File: src/rtl/led_blink_array.sv
// N-channel LED blinker: per-channel off/on/blink/burst mode with four selectable half-periods.
// All channels restart together on a sync strobe or when the global enable returns.
module led_blink_array #(
    parameter int unsigned NUM_CH     = 4,
    parameter int unsigned CNT_W      = 25,
    parameter int unsigned HALF_0     = 25_000_000,
    parameter int unsigned HALF_1     = 250_000,
    parameter int unsigned HALF_2     = 500_000,
    parameter int unsigned HALF_3     = 2_500_000,
    parameter int unsigned BURST_LEN  = 3,
    parameter int unsigned GAP_HALVES = 4
) (
    input  logic                  clock_i,
    input  logic                  reset_ni,
    input  logic                  enable_i,
    input  logic                  sync_i,
    input  logic [2*NUM_CH-1:0]   mode_i,
    input  logic [2*NUM_CH-1:0]   rate_sel_i,
    output logic [NUM_CH-1:0]     led_o
);

    localparam int unsigned TogW = $clog2(2 * BURST_LEN + 1);
    localparam int unsigned GapW = $clog2(GAP_HALVES + 1);
    localparam logic [TogW-1:0] TogTerm = TogW'(2 * BURST_LEN - 1);
    localparam logic [GapW-1:0] GapTerm = GapW'(GAP_HALVES - 1);

    localparam logic [1:0] ModeOff   = 2'b00;
    localparam logic [1:0] ModeOn    = 2'b01;
    localparam logic [1:0] ModeBlink = 2'b10;
    localparam logic [1:0] ModeBurst = 2'b11;

    typedef enum logic {StPulse, StGap} burst_st_e;

    if (HALF_0 < 2 || HALF_1 < 2 || HALF_2 < 2 || HALF_3 < 2) begin : g_bad_half_min
        $error("led_blink_array: every HALF_x must be >= 2");
    end
    if (longint'(HALF_0) > (longint'(1) << CNT_W) || longint'(HALF_1) > (longint'(1) << CNT_W) ||
        longint'(HALF_2) > (longint'(1) << CNT_W) || longint'(HALF_3) > (longint'(1) << CNT_W))
    begin : g_bad_half_max
        $error("led_blink_array: every HALF_x must be <= 2**CNT_W");
    end
    if (BURST_LEN < 1 || GAP_HALVES < 1) begin : g_bad_burst
        $error("led_blink_array: BURST_LEN and GAP_HALVES must be >= 1");
    end

    function automatic logic [CNT_W-1:0] half_term(input logic [1:0] sel);
        logic [CNT_W-1:0] term;
        case (sel)
            2'b00:   term = CNT_W'(HALF_0 - 1);
            2'b01:   term = CNT_W'(HALF_1 - 1);
            2'b10:   term = CNT_W'(HALF_2 - 1);
            default: term = CNT_W'(HALF_3 - 1);
        endcase
        return term;
    endfunction

    // Low en_q marks the first enabled cycle after reset or enable low as a phase-0 entry.
    logic                en_q;
    logic [2*NUM_CH-1:0] mode_q;
    logic [2*NUM_CH-1:0] rate_q;

    always_ff @(posedge clock_i or negedge reset_ni) begin
        if (!reset_ni) begin
            en_q   <= 1'b0;
            mode_q <= '0;
            rate_q <= '0;
        end else begin
            en_q   <= enable_i;
            mode_q <= mode_i;
            rate_q <= rate_sel_i;
        end
    end

    for (genvar g = 0; g < NUM_CH; g++) begin : g_ch
        logic [1:0]       mode_c;
        logic [1:0]       rate_c;
        logic [CNT_W-1:0] term;
        logic             wrap;
        logic [CNT_W-1:0] cnt_q, cnt_d;
        logic             led_q, led_d;
        burst_st_e        st_q, st_d;
        logic [TogW-1:0]  tog_q, tog_d;
        logic [GapW-1:0]  gap_q, gap_d;

        assign mode_c = mode_i[2*g +: 2];
        assign rate_c = rate_sel_i[2*g +: 2];
        assign term   = half_term(rate_c);
        assign wrap   = (cnt_q == term);

        always_comb begin
            cnt_d = cnt_q;
            led_d = led_q;
            st_d  = st_q;
            tog_d = tog_q;
            gap_d = gap_q;
            if (!enable_i) begin
                cnt_d = '0;
                led_d = 1'b0;
                st_d  = StPulse;
                tog_d = '0;
                gap_d = '0;
            end else if (!en_q || sync_i || (mode_c != mode_q[2*g +: 2])) begin
                cnt_d = '0;
                led_d = (mode_c == ModeOn);
                st_d  = StPulse;
                tog_d = '0;
                gap_d = '0;
            end else if (rate_c != rate_q[2*g +: 2]) begin
                cnt_d = '0;
            end else begin
                unique case (mode_c)
                    ModeOff: begin
                        cnt_d = '0;
                        led_d = 1'b0;
                    end
                    ModeOn: begin
                        cnt_d = '0;
                        led_d = 1'b1;
                    end
                    ModeBlink: begin
                        if (wrap) begin
                            cnt_d = '0;
                            led_d = ~led_q;
                        end else begin
                            cnt_d = cnt_q + CNT_W'(1);
                        end
                    end
                    ModeBurst: begin
                        if (!wrap) begin
                            cnt_d = cnt_q + CNT_W'(1);
                        end else begin
                            cnt_d = '0;
                            if (st_q == StPulse) begin
                                if (tog_q == TogTerm) begin
                                    led_d = 1'b0;
                                    st_d  = StGap;
                                    tog_d = '0;
                                    gap_d = '0;
                                end else begin
                                    led_d = ~led_q;
                                    tog_d = tog_q + TogW'(1);
                                end
                            end else if (gap_q == GapTerm) begin
                                st_d  = StPulse;
                                gap_d = '0;
                            end else begin
                                gap_d = gap_q + GapW'(1);
                            end
                        end
                    end
                endcase
            end
        end

        always_ff @(posedge clock_i or negedge reset_ni) begin
            if (!reset_ni) begin
                cnt_q <= '0;
                led_q <= 1'b0;
                st_q  <= StPulse;
                tog_q <= '0;
                gap_q <= '0;
            end else begin
                cnt_q <= cnt_d;
                led_q <= led_d;
                st_q  <= st_d;
                tog_q <= tog_d;
                gap_q <= gap_d;
            end
        end

        assign led_o[g] = led_q;
    end

endmodule

File: config.mk
export PLATFORM = ihp-sg13g2
export DESIGN_NAME = led_blink_array
export DESIGN_NICKNAME = d
export VERILOG_FILES = /design/src/rtl/led_blink_array.sv
export SDC_FILE = /design/constraint.sdc
export NUM_CORES = 1
export LEC_CHECK = 0
export ABC_AREA = 0
export BUFFER_PORTS_ARGS = -buffer_cell sg13g2_buf_2
export CAP_MARGIN = 30
export CORE_ASPECT_RATIO = 1.5
export CORE_UTILIZATION = 35
export DETAILED_ROUTE_END_ITERATION = 10
export PLACE_DENSITY = 0.55
export REMOVE_ABC_BUFFERS = 1
export SLEW_MARGIN = 5
export SYNTH_ARGS = -nofsm -noshare
export SYNTH_HDL_FRONTEND = slang
export SYNTH_SLANG_ARGS = --single-unit
File: constraint.sdc
create_clock -name clock_i -period 1.8 [get_ports clock_i]
set_clock_uncertainty 0.2 [all_clocks]
set_input_delay 0.54 -clock clock_i [delete_from_list [all_inputs] [get_ports clock_i]]
set_output_delay 0.54 -clock clock_i [all_outputs]
set_load 0.05 [all_outputs]
# [After elaboration in Yosys (flattened, before gate mapping)]
# Index checks and enable logic that the tools add are counted.
[totals] register_bits=149 input_bits=20 output_inout_bits=4
[classes] reduce_logical=38 n_bitwise=4 muxes=148 eq_ne=72 n_addsub=12
[op_table] cell="2-to-1 mux 25 bit" n=16
[op_table] cell="case mux 25 bit (3 select lines)" n=4
[op_table] cell="case mux 25 bit (2 select lines)" n=4
[op_table] cell="2-to-1 mux 3 bit" n=60
[op_table] cell="adder 25 x 1 -> 25 bit, second input constant" n=4
[op_table] cell="equality test 25 bit" n=4
[op_table] cell="2-to-1 mux 1 bit" n=60
[op_table] cell="inequality test 4 bit, second input constant" n=12
[op_table] cell="AND reduction 4 bit" n=12
[op_table] cell="adder 3 x 1 -> 3 bit, second input constant" n=8
[op_table] cell="equality test 2 bit, second input constant" n=12
[op_table] cell="inequality test 3 x 1 -> 1 bit, second input constant" n=8
[op_table] cell="equality test 2 x 1 -> 1 bit, second input constant" n=8
[op_table] cell="zero test 2 bit" n=8
[op_table] cell="inequality test 2 bit" n=8
[op_table] cell="inequality test 4 x 1 -> 1 bit, second input constant" n=4
[op_table] cell="case mux 1 bit (4 select lines)" n=4
[op_table] cell="OR reduction 2 bit" n=8
[op_table] cell="equality test 3 x 2 -> 1 bit, second input constant" n=4
[op_table] cell="equality test 3 bit, second input constant" n=4
[op_table] cell="inequality test 3 x 2 -> 1 bit, second input constant" n=4
[op_table] cell="inequality test 3 bit, second input constant" n=4
[op_table] cell="AND reduction 3 bit" n=4
[op_table] cell="logical OR 1 bit" n=5
[op_table] cell="other kinds (2)" n=5

# [Longest topological paths before layout]
# Gate-level depths: netlist of the first run.
[depth] depth_word=8 depth_mapped=11 depth_no_buf=7

# [Worst setup path before layout of the first run]
# OpenSTA, ideal clock, no wires.
[synth_timing] kind="input -> register" startpoint="input port rate_sel_i[0]" endpoint="register g_ch[0].tog_q[1]" setup_ns=0.125 n_path_buf=2 slack_ns=-0.214 t_required_ns=1.475 arrival_time_ns=1.688 stages=9 path_cell_list="buf_4 -> xor2_1 -> or4_1 -> nor4_1 -> nand4_1 -> or2_1 -> buf_4 -> or4_1 -> a21oi_1"
[synth_via] elab_chain_len=5
[synth_lines] element="start, declared" line="18" rtl="input logic [2*NUM_CH-1:0] rate_sel_i,"
[synth_lines] element="equality test 2 bit (tied with other cells)" line="48" rtl="case (sel)"
[synth_lines] element="case mux 25 bit (3 select lines)" line="48"
[synth_lines] element="equality test 25 bit" line="88" rtl="assign wrap = (cnt_q == term);"
[synth_lines] element="inequality test 3 x 1 -> 1 bit (no source line)"
[synth_lines] element="AND reduction 4 bit (no source line) *"
[synth_lines] element="end signal, assigned" line="166" rtl="tog_q <= tog_d;"
[synth_lines] element="end, declared" line="82" rtl="logic [TogW-1:0] tog_q, tog_d;"
# Every way passes the cells marked *; elsewhere a longest branch is shown, timed or not.
# A chain may end at the register's enable or synchronous reset.

# [Final worst setup path of the first run]
[layout_timing] startpoint="input port rate_sel_i[5]" endpoint="register g_ch[2].cnt_q[22]"
[layout_via] elab_chain_len=8
[layout_lines] element="equality test 2 bit (tied with other cells)" line="48"
[layout_lines] element="case mux 25 bit (3 select lines)" line="48"
[layout_lines] element="equality test 25 bit" line="88"
[layout_lines] element="2-to-1 mux 25 bit" line="121, 129"
[layout_lines] element="case mux 25 bit (2 select lines)" line="111" rtl="unique case (mode_c)"
[layout_lines] element="2-to-1 mux 25 bit *" line="108" rtl="end else if (rate_c != rate_q[2*g +: 2]) begin"
[layout_lines] element="2-to-1 mux 25 bit *" line="102" rtl="end else if (!en_q || sync_i || (mode_c != mode_q[2*g +: 2])) begin"
[layout_lines] element="2-to-1 mux 25 bit *" line="96" rtl="if (!enable_i) begin"
[layout_lines] element="named net g_ch[2].cnt_d[22]" line="79" rtl="logic [CNT_W-1:0] cnt_q, cnt_d;"
[layout_lines] element="end signal, assigned" line="163" rtl="cnt_q <= cnt_d;"
[layout_lines] element="end, declared" line="79"
# The timed path passes the listed nets; every way through them passes the cells marked *.

==> run metrics, run 1 <==
HP Class flip-flop to flip-flop; vias per inst 5.936; Post-DRT Antenna Nets 0; Detailed Place HPWL 19220 um; share of cells above drive strength 1 10.60%; worst-path maximum fanout 7; dominant synthesized flop cell dfrbpq_1; Hold Buf Count CTS 0; final WL 25660 um; tapcell count 0; Yosys reg bits roughly 150; Setup TNS 0 ns; io pins 24; per-cell routed wire length 22.67 um; GRT Util Overall roughly 6%; CTS clk-pin slew, worst paths 0.03 ns; commonest cells in the netlist dfrbpq_1 (149), nor2_1 (147), xnor2_1 (60); H-tree depth 5; Synth Instances 967; Final setup viols 0; Total Nets Final 1143; first-pass GRT wire length 42630 um; Pint 7.261 mW; Max clock buf depth 3; CP arrival 1.74 ns; # placed instances between 1000 and 1500; Sequential Power Share between 50% and 60%; status finished with violations; CP Cell Sequence buf_2 -> buf_8 -> buf_4 -> nor2b_1 -> a22oi_1 -> nor4_1 -> and2_1 -> nand3_1 -> nand2b_1 -> buf_8 -> buf_2 -> nor2_1; initial antenna violation count 0; pins over their fanout limit 1; slowest stage cell, crit path nor4_1; Rel. slew slack approximately nine tenths; Seq/Total Area, Yosys 47.28%; global placement routability congestion 0.4456; clock latency on the worst-skew pair 0.37 ns; crit end category flip-flop; Storage cell area 7299 um^2; largest net degree at the start of global routing 17; drt pass-1 iters 4; Distinct cells, synth 32; Yosys top cell by area dfrbpq_1; fin cells 1132; most frequent cell after synthesis dfrbpq_1; Net Switching 1.330 mW; Syn Area/Cell 15.97 um^2; ratio of final minimum period to clock period about 94%; Pins Over Slew Limit 0; clock sinks around 150; PortBufs 23; DR vias 6719; sw frac 15.48%; CTS tree done; CP Launch Type input port; multi-input logic area around 7100 um^2; CTS Buf Count 49; Hold Fails Final Rpt 0; die width 206.5 um; root buf cell buf_8; Fillers 2651; worst path required time 1.86 ns; initial core utilization a little over a third; Pwr Density 476.5 nW/um^2; diodes inserted 0; Synth-to-Final Area Change 16.79%; final instance area between 15000 and 20000 um^2; crit path kind input port to flip-flop; DRC violations left 0; largest cells by area after synthesis dfrbpq_1 (47%), nor2_1 (6.9%), xnor2_1 (5.6%), xor2_1 (5.4%), nand3_1 (3.3%); fin crit period 1.687 ns; clock share of power between 40% and 50%; die height between 200 and 300 um; Synth Cell Area 15440 um^2; floorplan row count 67; max_cap viols 0; unrepaired setup endpoints after global routing no; Die ar. around 60000 um^2; Core ar. 43280 um^2; Comb pwr share about 3.0%; LEAKAGE 1672 nW; worst vdd ir 5.701 mV; DRT iter0 DRCs between 300 and 400; yosys warns 1; grt ovf 0; failing checks max-fanout violations; Worst-Margin Slew around 0.28 ns; Synth top area share between 40% and 50%; Post-DP Area 16430 um^2; vias in the first global route 6989; max incr delay on CP 0.17 ns; fmax 592.8 MHz
## final cells by class
class,count,share of cell area (%)
timing repair buffer,185,9.911
clock buffer,49,8.342
inverter,45,1.358
clock inverter,11,0.3321
multi-input combinational,693,39.58
sequential,149,40.48
## path summary, 6_finish.rpt
path	from	end	slack, ns	depth (start not counted)
min reg2reg	g_ch[2].gap_q[2]	g_ch[2].gap_q[2]	0.07	2
max in group asynchronous	reset_ni	g_ch[1].cnt_q[14]	0.76	3
max reg2reg	g_ch[0].cnt_q[0]	g_ch[0].tog_q[1]	0.12	7
min	g_ch[2].gap_q[2]	g_ch[2].gap_q[2]	0.07	2
max	rate_sel_i[5]	g_ch[2].cnt_q[22]	0.11	12
min in group asynchronous	reset_ni	g_ch[0].cnt_q[8]	0.25	1
## registers in the layout, indices dropped and copies added (netlist names)
signal	flops
mode_q	8
g_ch.led_q	4
g_ch.cnt_q	100
g_ch.tog_q	12
en_q	1
rate_q	8
g_ch.st_q	4
g_ch.gap_q	12
## metal layers
metal   part of all wire [%]  vias up  GRT usage [%]  wire, um
Metal2                    60     2995          16.46     15480
Metal4                   1.4        0              0       352
Metal3                    38       63          8.209      9829
Metal1                     -     3661              -         -
Metal5                     0        -              0         0
## power by group through the flow
| stage | combinational (mW) | sequential, mW | clock [mW] |
|---|---|---|---|
| detailed placement | 0.264 | 4.54 | 0 |
| CTS | 0.266 | 4.50 | 3.89 |
| floorplan | 0.0779 | 4.55 | 0 |
| global route | 0.290 | 4.50 | 4.05 |
| finish | 0.262 | 4.50 | 3.83 |
| global placement | 0.263 | 4.54 | 0 |
## logic make-up (layout without fill, tap and decap cells)
family	count (synthesis)	count (layout)	share of synthesized area, %
compound gates	93	93	5.932
xor+xnor	117	117	11.00
buf+inv	125	290	6.652
flops	149	149	47.28
mux	14	14	1.645
simple gates	469	469	27.49
## layout by cell type (no fill, tap or decap), types with 14 or more instances in the layout
master | netlist | routed
dfrbpq_1 | 149 | 149
nor2_1 | 147 | 147
buf_1 | 47 | 125
xnor2_1 | 60 | 60
nand2_1 | 59 | 59
xor2_1 | 57 | 57
nand3_1 | 57 | 57
inv_1 | 45 | 56
buf_8 | 6 | 55
o21ai_1 | 39 | 39
buf_2 | 17 | 35
nand4_1 | 32 | 32
a21oi_1 | 29 | 29
nor2b_1 | 27 | 27
and2_1 | 24 | 24
nor3_1 | 21 | 21
nand2b_1 | 19 | 19
buf_16 | 0 | 16
and4_1 | 14 | 14
mux2_1 | 14 | 14
## worst max-delay path, delay by kind of cell
kind | cells | cell delay [ns]
AOI/OAI and AO/OA | 1 | 0.09
and+or+nand+nor | 6 | 0.66
buffers and inverters | 5 | 0.44
## stage by stage
stage	worst slack [ns]	hold slack, ns	power, mW	utilization (%)
finish	0.1130	0.07135	8.593	41.67
global route	0.001919	0.06227	8.840	41.67
CTS	0.02267	0.07292	8.657	41.57
detailed placement	-0.3334	0.06433	4.804	37.96
global placement	-0.3011	0.06211	4.802	37.96
floorplan	-0.1328	0.04645	4.626	-
## what timing repair did
item,in CTS,in global routing
endpoints found under the setup margin,0,41
setup buffers,0,1
resized for setup,0,4
No activity file was read; power rests on OpenSTA's default activity.
==> run 2, diff against run 1 <==
- clock period: 1.8 -> 1.5 ns (I/O delays scaled with it)
==> run metrics, run 2 (synthesis results as in run 1) <==
status finished with violations; failing checks max-fanout violations, negative setup slack; per-cell routed wire length 21.42 um (-5.5%); ratio of final minimum period to clock period 107.9%; Rel. slew slack 90.61% (+1.7 points); clock share of power 44.3% (-0.2 points); grt ovf 0 (unchanged); PortBufs 23 (unchanged); Sequential Power Share 52.3% (about the same); crit end category flip-flop; Net Switching 1.598 mW (+20%); largest reg by FF count g_ch.cnt_q; tapcell count 0 (unchanged); io pins 24 (unchanged); WHS 0.05618 ns (-0.01517 ns); Die ar. 60340 um^2 (unchanged); Pins Over Slew Limit 0 (unchanged); clock sinks 149 (unchanged); crit path kind flip-flop to flip-flop; CP arrival 1.68 ns (-0.06 ns); Fillers 2614 (-1.4%); vias per inst 5.612 (-5.4%); Pwr Density 516.0 nW/um^2 (+8.3%); Setup TNS -2.689 ns (-2.689 ns); max_cap viols 0 (unchanged); clock latency on the worst-skew pair 0.38 ns (about the same); Total Nets Final 1309 (+15%); fmax just over 600 MHz; DRT iter0 DRCs 361 (+16%); worst vdd ir 8.194 mV (+44%); fin crit period ~1.6 ns; HP Class input port to flip-flop; LEAKAGE 1561 nW (-6.6%); Synth-to-Final Area Change 29.89%; drt pass-1 iters 4 (unchanged); Largest register FFs 100 (unchanged); die height 292.2 um (unchanged); Pint 8.747 mW (+20%); vias in the first global route 7223 (+3.3%); Final setup viols 73 (+73); CTS Buf Count 49 (unchanged); Post-DRT Antenna Nets 0 (unchanged); floorplan row count 67 (unchanged); DR vias 7285 (+8.4%); share of cells above drive strength 1 22.50% (+12 points); H-tree depth 5 (unchanged); initial core utilization 35.67% (unchanged); commonest non-fill, non-tap cells in the layout buf_1 (236), dfrbpq_1 (129), nor2_1 (89); worst-path maximum fanout 5 (-2); commonest non-fill, non-tap cell in the layout buf_1; Place WS -0.5449 ns (-0.2115 ns); root buf cell buf_8; sw frac 15.45% (-0.036 points); CTS tree done; largest net degree at the start of global routing 17 (unchanged); DRC violations left 0 (unchanged); Detailed Place HPWL 20610 um (+7.2%); global placement routability congestion 0.4445 (-0.25%); Worst-Margin Slew 0.2354 ns (-0.04374 ns); Hold Fails Final Rpt 0 (unchanged); Max clock buf depth 3 (unchanged); unrepaired setup endpoints after global routing yes; FF-to-FF setup slack -0.12 ns (-0.24 ns); diodes inserted 0 (unchanged); die width 206.5 um (unchanged); Core ar. 43280 um^2 (unchanged); worst path required time 1.56 ns (-0.30 ns); CP Launch Type flip-flop; GRT Util Overall 6.255% (+0.29 points); final instance area 20050 um^2 (+11%); first-pass GRT wire length 44760 um (+5.0%); largest registers g_ch.cnt_q: 100 flops, g_ch.gap_q: 12 flops, g_ch.tog_q: 12 flops; Comb pwr share 3.4% (+0.4 points); initial antenna violation count 0 (unchanged); final WL 27800 um (+8.3%); CTS clk-pin slew, worst paths 0.03 ns (about the same); final worst slack -0.1179 ns (-0.2309 ns); pins over their fanout limit 1 (unchanged); Post-DP Area 17460 um^2 (+6.3%)
## run 2: cell count changes in the layout (fill, tap and decap cells not counted), moves of 5 or more
| cell | previous run | this run |
|---|---|---|
| buf_1 | 125 | 236 |
| nor2_1 | 147 | 89 |
| nor2_2 | 3 | 61 |
| buf_2 | 35 | 67 |
| dfrbpq_1 | 149 | 129 |
| dfrbpq_2 | 0 | 20 |
| buf_8 | 55 | 71 |
| nand2_1 | 59 | 48 |
| nand2_2 | 0 | 11 |
| a21oi_1 | 29 | 23 |
| a21oi_2 | 0 | 6 |
| and2_1 | 24 | 19 |
| and2_2 | 0 | 5 |
| buf_4 | 3 | 8 |
## run 2: per-layer routing
layer	vias to the layer above	part of all wire [%]	wire [um]	track usage, %
Metal4	2	2.0	567	0.06539
Metal3	114	35	9747	8.157
Metal1	4016	-	-	-
Metal5	-	0.011	3	0
Metal2	3153	63	17480	17.79
## run 2: final cells by class
cell class	count	area, um^2	area share [%]
multi-input combinational	693	7513	37.47
clock buffer	49	1504	7.501
inverter	45	244.9	1.222
clock inverter	11	59.88	0.2986
sequential	149	7336	36.58
timing repair buffer	351	3395	16.93
## run 2: per-stage QoR
stage	util, %	std cells	power [mW]
3_5_place_dp	40.34	1197	5.784
2_1_floorplan	-	887	5.551
4_1_cts	45.17	1280	10.41
5_1_grt	46.34	1298	10.65
6_report	46.34	1298	10.35
3_3_place_gp	40.34	1197	5.781
## run 2: final timing paths
kind,start,endpoint,depth (start not counted)
setup / recovery,g_ch[0].cnt_q[3],g_ch[0].tog_q[2],9
hold / removal,rate_sel_i[5],rate_q[5],2
min in group asynchronous,reset_ni,g_ch[0].cnt_q[12],1
max in group asynchronous,reset_ni,g_ch[3].cnt_q[15],3
hold reg to reg,g_ch[0].gap_q[2],g_ch[0].gap_q[2],2
setup reg to reg,g_ch[0].cnt_q[3],g_ch[0].tog_q[2],9
## run 2: power by group through the flow
stage / Clock [mW] / Combinational (mW) / Sequential, mW
detailed placement: 0 / 0.336 / 5.45
global placement: 0 / 0.333 / 5.45
global route: 4.86 / 0.387 / 5.41
CTS: 4.65 / 0.347 / 5.41
finish: 4.59 / 0.353 / 5.41
floorplan: 0 / 0.0934 / 5.46
## run 2: critical path, stage by stage (launching register included)
cell and delay (ns):
dfrbpq_1 0.18, nand4_1 0.12, buf_2 0.11, a21o_1 0.11, nor4_2 0.11, nand4_1 0.11
buf_2 0.11, or2_2 0.16, or4_1 0.22, a21oi_2 0.08
## run 2: timing repair
action | 4_1_cts | 5_1_grt
setup endpoints to repair | 107 | 114
endpoints found under the hold margin | 1 | 0
hold buffers | 1 | 0
gates resized for setup | 94 | 71
gates cloned | 0 | 0
setup buffers | 25 | 22
pin swaps | 113 | 43
==> run 3, diff against run 2 <==
- GPL_ROUTABILITY_DRIVEN: default -> 0
- REMOVE_ABC_BUFFERS: 1 -> default
==> run metrics, run 3 (synthesis results as in run 1) <==
per-cell routed wire length 22.16 um (+3.5%); CTS clk-pin slew, worst paths 0.02 ns (about the same); WHS 0.06006 ns (+0.003876 ns); PortBufs 23 (unchanged); DR vias 7280 (-0.069%); # placed instances 1179 (-1.5%); Pwr Density 516.7 nW/um^2 (+0.15%); initial core utilization 35.67% (unchanged); FF-to-FF setup slack -0.11 ns (about the same); largest net degree at the start of global routing 17 (unchanged); diodes inserted 0 (unchanged); PnR Total Power 10.33 mW (-0.15%); slowest stage cell, crit path or4_1; commonest non-fill, non-tap cell in the layout buf_1; CP Launch Type input port; Hold Fails Final Rpt 0 (unchanged); reg2reg end g_ch[0].st_q; failing checks max-fanout violations, negative setup slack; drt pass-1 iters 4 (unchanged); worst hold path startpoint rate_sel_i[7]; final worst slack -0.1162 ns (+0.001727 ns); fmax 618.7 MHz (+0.11%); Die ar. 60340 um^2 (unchanged); worst-path maximum fanout 8 (+3); Min-Delay Endpoint rate_q[7]; fin crit period 1.616 ns (-0.001727 ns); FF-to-FF path depth 9 (unchanged); H-tree depth 5 (unchanged); first-pass GRT wire length 45130 um (+0.82%); vias in the first global route 7263 (+0.55%); Synth-to-Final Area Change 29.50%; Detailed Place HPWL 21120 um (+2.4%); HP Class input port to flip-flop; vias per inst 5.692 (+1.4%); GRT Util Overall 6.383% (+0.13 points); Rel. slew slack 89.26% (-1.4 points); Top delay family on crit path simple AND/OR/NAND/NOR gates; Max clock buf depth 3 (unchanged); root buf cell buf_8; CTS tree done; Final setup viols 28 (-62%); CP arrival 1.65 ns (-0.03 ns); Worst-Margin Slew 0.2692 ns (+0.03387 ns); crit path kind input port to flip-flop; DRC violations left 0 (unchanged); worst path required time 1.54 ns (-0.02 ns); clock sinks 149 (unchanged); worst vdd ir 30.07 mV (+270%); CP Cell Sequence buf_2 -> xor2_1 -> or4_1 -> nor4_2 -> nand4_1 -> or2_1 -> buf_8 -> or3_1 -> a21oi_1; crit end category flip-flop; initial antenna violation count 0 (unchanged); Total Nets Final 1290 (-1.5%); largest registers g_ch.cnt_q: 100 flops, g_ch.gap_q: 12 flops, g_ch.tog_q: 12 flops; pins over their fanout limit 1 (unchanged); CTS Buf Count 49 (unchanged); share of cells above drive strength 1 24.86% (+2.4 points); max_cap viols 0 (unchanged); die height 292.2 um (unchanged); WP buf/inv 2 (unchanged); max incr delay on CP 0.20 ns (-0.02 ns); commonest non-fill, non-tap cells in the layout buf_1 (218), dfrbpq_1 (130), nor2_2 (84); die width 206.5 um (unchanged); DRT iter0 DRCs 310 (-14%); final WL 28340 um (+1.9%); floorplan row count 67 (unchanged); Core ar. 43280 um^2 (unchanged); Largest register FFs 100 (unchanged); status finished with violations; Post-DRT Antenna Nets 0 (unchanged); net count after synthesis around 990; unrepaired setup endpoints after global routing yes; Pins Over Slew Limit 0 (unchanged); largest reg by FF count g_ch.cnt_q; Levels on crit path 9 (unchanged); LEAKAGE 1570 nW (+0.55%); reg2reg start g_ch[0].cnt_q[5]; fin cells 1279 (-1.5%); grt ovf 0 (unchanged); tapcell count 0 (unchanged); io pins 24 (unchanged); Worst Hold Depth 2 (unchanged); clock latency on the worst-skew pair 0.39 ns (about the same); ratio of final minimum period to clock period 107.7% (-0.12 points)
-- run 3: cell count changes in the layout (fill, tap and decap cells not counted), moves of 4 or more --
cell	change
buf_2	+6
buf_8	-9
a21oi_2	+5
nor4_1	-4
nor2_2	+23
a21oi_1	-5
buf_1	-18
nor2_1	-23
nor4_2	+4
-- run 3: stage by stage --
stage | TNS (ns) | area (um^2) | setup slack [ns] | utilization [%]
final | -1.553 | 19990 | -0.1162 | 46.20
after floorplan | -17.41 | 16180 | -0.3312 | -
after global routing | -9.405 | 19990 | -0.2000 | 46.20
after global placement | -44.27 | 17580 | -0.4362 | 40.63
after CTS | -2.916 | 19560 | -0.1193 | 45.21
after detailed placement | -45.50 | 17580 | -0.4536 | 40.63
-- run 3: how the worst max path moves through the flow --
stage,from,endpoint,slack (ns)
2_1_floorplan,rate_sel_i[0],g_ch[0].tog_q[2],-0.33
3_3_place_gp,rate_sel_i[0],g_ch[0].st_q,-0.44
3_5_place_dp,rate_sel_i[0],g_ch[0].gap_q[1],-0.45
4_1_cts,g_ch[0].cnt_q[7],g_ch[0].st_q,-0.12
5_1_grt,g_ch[2].cnt_q[3],g_ch[2].cnt_q[23],-0.20
6_report,rate_sel_i[0],g_ch[0].st_q,-0.12
-- run 3: what timing repair did --
action	CTS	global route
setup buffers	23	24
setup endpoints to repair	110	114
gates resized for setup	47	59
pin swaps	61	49
hold buffers	1	0
endpoints found under the hold margin	1	0
-- run 3: cell type report --
| class | instances | area, um^2 |
|---|---|---|
| clock buffers | 49 | 1504 |
| repair buffers | 332 | 3197 |
| fillers | 2583 | 23280 |
| flip-flops and latches | 149 | 7334 |
| multi-input cells | 693 | 7651 |
| inverters | 45 | 246.8 |
| clock inverters | 11 | 59.88 |
-- run 3: metal layers --
| layer | vias up | GRT usage, % | part of all wire [%] | routed length, um |
|---|---|---|---|---|
| Metal5 | - | 0 | 0 | 0 |
| Metal2 | 3230 | 18.18 | 63 | 17790 |
| Metal3 | 98 | 8.330 | 35 | 10040 |
| Metal4 | 0 | 0.02906 | 1.8 | 503 |
| Metal1 | 3952 | - | - | - |
-- run 3: where the power goes --
part | total (mW) | switching (mW) | internal (mW)
combinational | 0.329 | 0.184 | 0.145
clock | 4.59 | 1.41 | 3.18
sequential | 5.41 | 0.0113 | 5.40
-- run 3: worst reg2reg max path, stage delays in order, from the launching register on --
cell and delay (ns):
dfrbpq_1 0.19, buf_2 0.08, nand4_1 0.15, or4_1 0.20, o21ai_1 0.05, nand4_1 0.15, or2_1 0.18, buf_8 0.10
or3_1 0.13, a21oi_1 0.07
